===== config.mk =====
export PLATFORM = ihp-sg13g2
export DESIGN_NAME = lcd_bus_sequencer
export DESIGN_NICKNAME = d
export VERILOG_FILES = /design/src/rtl/lcd_bus_sequencer.sv
export SDC_FILE = /design/constraint.sdc
export NUM_CORES = 1
export LEC_CHECK = 0
export ABC_AREA = 1
export BUFFER_PORTS_ARGS = -buffer_cell sg13g2_buf_2
export CAP_MARGIN = 10
export CORE_MARGIN = 17
export CORE_UTILIZATION = 40
export DETAILED_ROUTE_END_ITERATION = 16
export HOLD_SLACK_MARGIN = 0.02
export PLACE_DENSITY_LB_ADDON = 0.08
export SKIP_CTS_REPAIR_TIMING = 1
export SYNTH_ARGS = -nofsm -noshare
export SYNTH_HDL_FRONTEND = slang
export SYNTH_SLANG_ARGS = --single-unit

===== constraint.sdc =====
create_clock -name clk -period 1.91 [get_ports clk]
set_input_delay 0.2865 -clock clk [delete_from_list [all_inputs] [get_ports clk]]
set_output_delay 0.2865 -clock clk [all_outputs]
set_load 0.005 [all_outputs]

===== src/rtl/lcd_bus_sequencer.sv =====
// lcd_bus_sequencer: drives an 8-bit HD44780-style character LCD bus.
// After reset it waits for the panel to power up and then sends a fixed
// initialisation sequence. After that it accepts one command/character at a
// time over a valid/ready handshake. Each write gets an RS/DATA setup phase,
// an EN pulse of fixed width and an execution wait. Clear and home commands
// get the long wait.
module lcd_bus_sequencer #(
    parameter int POWERUP_CYC = 750000,
    parameter int SETUP_CYC   = 4,
    parameter int EN_HIGH_CYC = 16,
    parameter int EXEC_CYC    = 2500,
    parameter int CLEAR_CYC   = 82000
) (
    input  logic       clk,
    input  logic       rst,
    input  logic       req_valid,
    output logic       req_ready,
    input  logic       req_rs,
    input  logic [7:0] req_data,
    output logic       init_done,
    output logic       busy,
    output logic [7:0] LCD_DATA,
    output logic       LCD_RS,
    output logic       LCD_RW,
    output logic       LCD_EN,
    output logic       LCD_ON,
    output logic       LCD_BLON
);

    typedef enum logic [2:0] {
        PWRUP, INIT_SETUP, INIT_EN, INIT_WAIT, IDLE, SETUP, EN_HI, WAIT
    } state_t;

    // Each timed state loads count-1 and leaves on the cycle the counter hits 0.
    // The power-up load is the full count because the reset cycle itself is
    // not part of the post-reset wait.
    localparam logic [19:0] CNT_POWERUP = 20'(POWERUP_CYC);
    localparam logic [19:0] CNT_SETUP   = 20'(SETUP_CYC - 1);
    localparam logic [19:0] CNT_EN      = 20'(EN_HIGH_CYC - 1);
    localparam logic [19:0] CNT_EXEC    = 20'(EXEC_CYC - 1);
    localparam logic [19:0] CNT_CLEAR   = 20'(CLEAR_CYC - 1);
    localparam logic [2:0]  LAST_INIT   = 3'd5;

    state_t      state_reg, state_next;
    logic [19:0] cnt_reg, cnt_next;
    logic [2:0]  idx_reg, idx_next;
    logic [7:0]  data_reg, data_next;
    logic        rs_reg, rs_next;
    logic        en_reg, en_next;
    logic        on_reg, on_next;
    logic        done_reg, done_next;
    logic        cnt_zero;
    logic        accept;

    // Initialisation command ROM: 8-bit 2-line mode x3, display on, clear, entry mode.
    function automatic logic [7:0] init_rom(input logic [2:0] i);
        case (i)
            3'd0, 3'd1, 3'd2: init_rom = 8'h38;
            3'd3:             init_rom = 8'h0C;
            3'd4:             init_rom = 8'h01;
            3'd5:             init_rom = 8'h06;
            default:          init_rom = 8'h00;
        endcase
    endfunction

    // Clear (0x01) and home (0x02/0x03) commands need the long execution wait.
    function automatic logic [19:0] wait_load(input logic rs, input logic [7:0] d);
        if (!rs && (d[7:1] == 7'h00 || d[7:1] == 7'h01))
            wait_load = CNT_CLEAR;
        else
            wait_load = CNT_EXEC;
    endfunction

    assign cnt_zero  = (cnt_reg == 20'd0);
    assign req_ready = (state_reg == IDLE) && done_reg;
    assign accept    = req_valid && req_ready;
    assign busy      = (state_reg != IDLE);
    assign init_done = done_reg;
    assign LCD_DATA  = data_reg;
    assign LCD_RS    = rs_reg;
    assign LCD_RW    = 1'b0;
    assign LCD_EN    = en_reg;
    assign LCD_ON    = on_reg;
    assign LCD_BLON  = on_reg;

    // Next-state and next-output logic; init and normal writes share timing.
    always_comb begin
        state_next = state_reg;
        cnt_next   = cnt_reg - 20'd1;
        idx_next   = idx_reg;
        data_next  = data_reg;
        rs_next    = rs_reg;
        en_next    = en_reg;
        on_next    = 1'b1;
        done_next  = done_reg;
        case (state_reg)
            PWRUP: begin
                if (cnt_zero) begin
                    state_next = INIT_SETUP;
                    cnt_next   = CNT_SETUP;
                    data_next  = init_rom(3'd0);
                    rs_next    = 1'b0;
                end
            end
            INIT_SETUP, SETUP: begin
                if (cnt_zero) begin
                    state_next = (state_reg == SETUP) ? EN_HI : INIT_EN;
                    en_next    = 1'b1;
                    cnt_next   = CNT_EN;
                end
            end
            INIT_EN, EN_HI: begin
                if (cnt_zero) begin
                    state_next = (state_reg == EN_HI) ? WAIT : INIT_WAIT;
                    en_next    = 1'b0;
                    cnt_next   = wait_load(rs_reg, data_reg);
                end
            end
            INIT_WAIT: begin
                if (cnt_zero) begin
                    if (idx_reg == LAST_INIT) begin
                        state_next = IDLE;
                        done_next  = 1'b1;
                    end else begin
                        state_next = INIT_SETUP;
                        idx_next   = idx_reg + 3'd1;
                        data_next  = init_rom(idx_reg + 3'd1);
                        cnt_next   = CNT_SETUP;
                    end
                end
            end
            IDLE: begin
                cnt_next = cnt_reg;
                if (accept) begin
                    state_next = SETUP;
                    rs_next    = req_rs;
                    data_next  = req_data;
                    cnt_next   = CNT_SETUP;
                end
            end
            WAIT: begin
                if (cnt_zero)
                    state_next = IDLE;
            end
            default: begin
                state_next = PWRUP;
                cnt_next   = CNT_POWERUP;
            end
        endcase
    end

    // State and output registers; reset drops EN and power at once.
    always_ff @(posedge clk) begin
        if (rst) begin
            state_reg <= PWRUP;
            cnt_reg   <= CNT_POWERUP;
            idx_reg   <= 3'd0;
            data_reg  <= 8'h00;
            rs_reg    <= 1'b0;
            en_reg    <= 1'b0;
            on_reg    <= 1'b0;
            done_reg  <= 1'b0;
        end else begin
            state_reg <= state_next;
            cnt_reg   <= cnt_next;
            idx_reg   <= idx_next;
            data_reg  <= data_next;
            rs_reg    <= rs_next;
            en_reg    <= en_next;
            on_reg    <= on_next;
            done_reg  <= done_next;
        end
    end

endmodule


# Word-level counts from Yosys, hierarchy flattened
# Cells that the tools add are included.
# Widths: inputs -> output; s select.
classes:
  addsub: 2
  eq_ne: 22
  mux: 30
  bitwise_logic: 1
  n_reduce_logical: 21
ops:
  columns: ["cell", "count"]
  rows:
  - ["$mux 20", 6]
  - ["$pmux 20 s5", 1]
  - ["$mux 8", 4]
  - ["$mux 3", 9]
  - ["$pmux 6 s4", 1]
  - ["$pmux 8 s3", 1]
  - ["$eq 3x3->1 const B", 7]
  - ["$logic_not 20->1", 1]
  - ["$sub 20x1->20 const B", 1]
  - ["$pmux 3 s6", 1]
  - ["$mux 17", 1]
  - ["$ne 2x2->1 const B", 7]
  - ["$eq 3x2->1 const B", 4]
  - ["$reduce_and 3->1", 4]
  - ["$eq 7x1->1 const B", 1]
  - ["$logic_not 7->1", 1]
  - ["$eq 3x1->1 const B", 2]
  - ["$logic_not 3->1", 2]
  - ["$reduce_and 6->1", 1]
  - ["$reduce_and 5->1", 1]
  - ["$mux 1", 4]
  - ["$pmux 1 s2", 2]
  - ["$reduce_bool 2->1", 2]
  - ["$reduce_or 2->1", 2]
  - ["8 further kinds", 10]
word_totals:
  reg_bits: 38
  in_bits: 12
  elab_cells: 84

# Logic depth before layout (Yosys ltp)
# Gate-level depths: netlist of run 1.
depth:
  depth_word: 7
  mapped_depth: 11
  mapped_depth_nobuf: 11

# Worst setup path after synthesis of run 1
# No wires, ideal clock.
synth_path:
  path_type: "flip-flop to flip-flop"
  startpoint: "reg cnt_reg[1]"
  endpoint: "reg idx_reg[1]"
  setup_time_ns: 0.125
  t_arrival_ns: 1.453
  slack_ns: 0.332
  stages_incl_launch_ff: 10
  period_less_slack_ns: 1.578
  cell_sequence: "dfrbpq_1 > nor2_2 > nand4_1 > nor3_2 > nand3_1 > nor3_2 > nand2_2 > buf_4 > nor3_1 > nor3_2"
synth_via:
  elab_chain_cells: 2
synth_rtl:
  columns: ["item", "line_no", "rtl"]
  rows:
  - ["from (decl)", "45", "logic [19:0] cnt_reg, cnt_next;"]
  - ["from (signal assigned)", "165", "cnt_reg <= cnt_next;"]
  - ["$logic_not 20->1", "74", "assign cnt_zero = (cnt_reg == 20'd0);"]
  - ["$reduce_and 3->1 (no source line)", null, null]
  - ["to (signal assigned)", "166", "idx_reg <= idx_next;"]
  - ["to (decl)", "46", "logic [2:0] idx_reg, idx_next;"]
# Every way passes these cells.
# A chain may end at the register's enable or synchronous reset.

# Worst setup path after layout of run 1
layout_path:
  startpoint: "reg cnt_reg[1]"
  endpoint: "reg data_reg[5], in the netlist LCD_DATA[5]"
layout_via:
  elab_chain_cells: 3
  elab_cells_between_ends: 4
  classes_between: "2 x eq/ne; 2 x reduce/logical"
layout_rtl:
  columns: ["item", "line_no", "rtl"]
  rows:
  - ["$logic_not 20->1 (*)", "74", null]
  - ["$ne 2x2->1 (no source line)", null, null]
  - ["$reduce_and 5->1 (no source line) (*)", null, null]
  - ["to (signal assigned)", "167", "data_reg <= data_next;"]
  - ["to (decl)", "47", "logic [7:0] data_reg, data_next;"]
# Mark *: on every way between the ends. The rest lies on a longest branch, timed or not.

==> results of run 1 <==
[critical path, delay by kind of cell (launching register included)]
family | cells | cell delay (ns)
flip-flops | 1 | 0.20
AND/OR/NAND/NOR | 9 | 0.83
buffers and inverters | 4 | 0.52
[cell families after synthesis]
logic type	after synthesis	share of synthesized area (%)
XOR/XNOR	9	3.178
buffers and inverters	52	7.547
other	2	0.3531
flip-flops	38	45.28
AO/OA/AOI/OAI	61	13.63
AND/OR/NAND/NOR	146	30.01
[metrics by stage]
| step | worst slack (ns) | total power, mW |
|---|---|---|
| after floorplan | 0.3317 | 1.140 |
| after global placement | 0.1222 | 1.162 |
| after detailed placement | 0.1136 | 1.163 |
| after CTS | 0.09873 | 1.529 |
| after global routing | 0.07601 | 1.571 |
| final | 0.2502 | 1.518 |
[layout by cell type (no fill, tap or decap), types with 9 or more instances in the layout]
master    netlist  final
a21oi_1        35     35
buf_1           9     22
buf_2           0     26
buf_4           1      9
dfrbpq_1       38     38
inv_1          41     43
nand2_1        53     53
nand3_1        23     23
nor2_1         27     27
nor2b_1        11     11
o21ai_1        22     22
tiehi           1     38
[final cells by class]
class	instances	area, um^2	area share [%]
Clock buffer	9	130.6	2.701
Clock inverter	2	10.89	0.2251
Inverter	42	230.4	4.764
Multi-Input combinational cell	216	1925	39.80
Sequential cell	38	1862	38.48
Tie cell	39	283.0	5.851
Timing Repair Buffer	48	395.5	8.177
[per-layer routing]
| metal | vias up | share of wire [%] |
|---|---|---|
| Metal1 | 1160 | - |
| Metal5 | - | 0 |
| Metal2 | 893 | 53 |
| Metal3 | 29 | 46 |
| Metal4 | 0 | 1.7 |
[power breakdown]
group / internal, mW / switching, mW
Clock: 0.176 / 0.190
Sequential: 1.07 / 0.0110
Combinational: 0.0291 / 0.0443
Total: 1.27 / 0.245
[final timing paths]
check | start | to | depth (start not counted)
worst min register to register | cnt_reg[1] | cnt_reg[1] | 1
worst min-delay path | req_data[7] | LCD_DATA[7] | 4
worst max-delay path | cnt_reg[1] | LCD_DATA[5] | 13
worst max register to register | cnt_reg[1] | LCD_DATA[5] | 13
==> flow_summary.toml, run 1 <==
[finish]
largest_register_ff_count = 20
fill_cells = 632
final_core_util_pct = 48.83
fin_cells = 394
nets = 406
antenna_cells = 0
final_area_um2 = 4837
syn2layout_area_growth_pct = 17.65
drive_gt1_share_pct = 11.93

[floorplanning]
start_util_pct = 41.50
core_um2 = 9907
io_pins = 28
die_h_um = 135.4
die_w_um = 135.4
n_tap_cell = 0
row_count = 26
dieArea_um2 = 18330

[timing]
fmax_ghz = 0.6025
relSlewSlack_pct = 89.79
finalSetupTns_ns = 0
rsz0062_at_grt = "no"
setup_viol = 0
hold_viol = 0
min_period_ns = 1.660
finalCritPeriodShare_pct = 86.90
drv_fanout = 0
tightestPinTransition_ns = 0.2561
final-max-slew-violation-count = 0
clock_skew_ns = 0.004773
holdWs_ns = 0.2918

[route]
drc_errors = 0
firstDrtPassIters = 4
metal2_length_um = 3998
antenna_left = 0
totalWireLength_um = 7603
drtIter0Drc = 94
wl_per_cell_um = 19.30
viasPerCell = 5.284
routed-wl-metal3_um = 3475
wl_metal4_um = 129
num_vias = 2082

[cts]
root_buffer = "buf_4"
cts_buffers = 9
cts.htree.levels = 3
cts_buffer_depth = 2
cts_tree = "done"
path_clk_slew_ns = 0.04
clock_latency_ns = 0.23
clkSinkCount = 38

[critical_path]
worst_path_largest_cell_delay_ns = 0.20
path_common_cell = "buf_1"
critPathArrivalTime_ns = 1.77
startpoint_type = "flip-flop"
required_ns = 2.02
endpoint_kind = "flip-flop"
worst_path_max_delay_cell = "dfrbpq_1"
r2r_setup_slack_ns = 0.25
path_class = "reg2reg"
path_cells = "nor2_2 > nand4_1 > buf_1 > nor4_2 > nand4_1 > buf_1 > buf_1 > nand2_1 > nand2_2 > buf_1 > nand3_1 > nand2_1 > nor2b_1"
crit_fanout = 8

[synthesis]
netlist_top_cells_area = "dfrbpq_1 45%, nand2_1 9.4%, a21oi_1 7.7%"
synth_top_area_cell = "dfrbpq_1"
synthesis.area_um2 = 4111
synth_seq_area_share_pct = 45.28
synth_cells = 308
yosysMostFrequentCell = "nand2_1"
yosysUniqueCellTypes = 25
syn_avg_cell_area_um2 = 13.35
yosys-top-cells-count = "53 x nand2_1, 41 x inv_1, 38 x dfrbpq_1"
yosys_most_used_dff = "dfrbpq_1"
yosys_warnings = 1
synth.top_cell.area_share_pct = 45.28
synth_seq_cells = 38

[global_route]
grt_overflow_total = 0
grt_pass1_wl_um = 12480
grt_use_total_pct = 6.123
first_global_vias = 2165
busiest_layer = "Metal2"
grt_use_metal2_pct = 14.82
antenna_found_initial = 0
metal4_usage_pct = 0
use_metal3_pct = 10.19
grt_max_degree = 9

[placed_design]
dpl_cell_area_um2 = 4667
hpwl_um = 5991
port_buffers = 26
dp_cells = 379
place_congestion = 0.4950

[power]
p_per_area_nw_per_um2 = 313.8
p_leak_nw = 328.8
vdd_ir_drop_max_uv = 4285

[min_path]
hold_path_class = "in2reg"

[status]
status = "complete, no violations"

[run]
maxCapViolCount = 0
Power figures use the tool's default switching activity.
==> run 2: changes to the inputs <==
==> constraint.sdc (replaced) <==
create_clock -name clk -period 1.6 [get_ports clk]
set_input_delay 0.24 -clock clk [delete_from_list [all_inputs] [get_ports clk]]
set_output_delay 0.24 -clock clk [all_outputs]
set_load 0.005 [all_outputs]
==> flow_summary.toml, run 2 (synthesis gave the netlist of run 1 again) <==
[status]
status = "finished, violations left"
violations = "negative setup slack"

[floorplanning]
core_um2 = 9907
die_h_um = 135.4
start_util_pct = 41.50
die_w_um = 135.4
row_count = 26
io_pins = 28
dieArea_um2 = 18330
n_tap_cell = 0

[route]
wl_per_cell_um = 19.49
totalWireLength_um = 7991
drc_errors = 0
viasPerCell = 5.207
antenna_left = 0
num_vias = 2135
firstDrtPassIters = 4
drtIter0Drc = 91

[global_route]
first_global_vias = 2174
grt_pass1_wl_um = 12740
antenna_found_initial = 0
grt_overflow_total = 0
grt_use_total_pct = 6.257
grt_max_degree = 9

[finish]
mostFrequentLayoutCell = "nand2_1"
layout_common_cells = "47 x nand2_1, 40 x inv_1, 38 x tiehi"
antenna_cells = 0
drive_gt1_share_pct = 18.54
fill_cells = 633
largest_register_ff_count = 20
nets = 422
syn2layout_area_growth_pct = 24.05

[critical_path]
critPathLaunch = "cnt_reg[0]"
worst_path_max_delay_cell = "nor3_2"
path_cells = "nor2_2 > nand4_1 > buf_1 > nor3_2 > nand3_1 > nor3_2 > buf_2 > nand2_2 > inv_4 > nor2_2 > nand2_2 > nor2_2 > nor2_1"
path_common_cell = "nor2_2"
startpoint_type = "flip-flop"
critPathArrivalTime_ns = 1.77
required_ns = 1.71
path_class = "reg2reg"
rr_endpoint = "cnt_reg[11]"
r2r_setup_slack_ns = -0.06
worst_path_largest_cell_delay_ns = 0.23
endpoint = "cnt_reg[11]"
crit_fanout = 5
r2r_cells = 13
endpoint_kind = "flip-flop"
worstReg2RegStart = "cnt_reg[0]"

[timing]
finalWorstSetupSlack_ns = -0.05534
min_period_ns = 1.655
finalCritPeriodShare_pct = 103.5
clock_skew_ns = 0.006321
setup_viol = 17
holdWs_ns = 0.2432
finalSetupTns_ns = -0.2907
hold_viol = 0
tightestPinTransition_ns = 0.2102
final-max-slew-violation-count = 0
rsz0062_at_grt = "yes"
drv_fanout = 0
relSlewSlack_pct = 91.62
fmax_ghz = 0.6041

[run]
maxCapViolCount = 0

[cts]
cts.htree.levels = 3
cts_buffer_depth = 2
path_clk_slew_ns = 0.04
clkSinkCount = 38
cts_buffers = 9
root_buffer = "buf_4"
clock_latency_ns = 0.23
cts_tree = "done"

[placed_design]
place_ws_ns = -0.1486
port_buffers = 26
place_congestion = 0.4726
hpwl_um = 6027

[power]
p_per_area_nw_per_um2 = 354.7
vdd_ir_drop_max_uv = 3832
p_leak_nw = 314.4

[min_path]
hold_path_class = "in2reg"
[run 2: changes by cell type in the layout (fill, tap and decap cells not counted), sizes merged]
cell  previous run  this run
buf             57        73
[run 2: final cells by class]
class | count | area (um^2) | share of cell area, %
flip-flops and latches | 38 | 1863 | 36.54
repair buffers | 64 | 584.2 | 11.45
tie cells | 39 | 283.0 | 5.550
inverters | 42 | 250.4 | 4.909
multi-input cells | 216 | 1978 | 38.78
clock inverters | 2 | 10.89 | 0.2134
clock buffers | 9 | 130.6 | 2.561
[run 2: per-layer routing]
layer	wire length [um]	vias to the layer above	share of wire, %	track usage, %
Metal1	-	1194	-	-
Metal3	3494	38	44	10.15
Metal2	4238	900	53	15.49
Metal4	233	3	2.9	0
Metal5	25	-	0.31	0
[run 2: stage by stage]
step,utilization [%],total power [mW],instances,instance area (um^2)
global route,51.48,1.889,410,5100
detailed placement,47.22,1.387,380,4678
floorplan,-,1.360,345,4380
CTS,48.64,1.821,391,4819
finish,51.48,1.809,410,5100
global placement,47.22,1.386,380,4678
[run 2: how the worst min path moves through the flow]
stage	startpoint	end	slack, ns	cells after the start
finish	req_data[7]	LCD_DATA[7]	0.24	4
global route	req_data[7]	LCD_DATA[7]	0.23	4
CTS	req_data[7]	LCD_DATA[7]	0.23	4
detailed placement	cnt_reg[1]	cnt_reg[1]	0.29	1
global placement	cnt_reg[1]	cnt_reg[1]	0.30	1
floorplan	cnt_reg[1]	cnt_reg[1]	0.27	1
[run 2: worst max-delay path, delay by kind of cell, from the launching register on]
family,cells,cell delay (ns)
flip-flops,1,0.20
AND/OR/NAND/NOR,10,1.02
buffers and inverters,3,0.31
[run 2: report_power, final]
| part | total (mW) | internal (mW) | switching [mW] |
|---|---|---|---|
| Combinational | 0.0930 | 0.0394 | 0.0536 |
| Sequential | 1.29 | 1.28 | 0.0124 |
| Clock | 0.429 | 0.210 | 0.219 |
| Total | 1.81 | 1.52 | 0.285 |
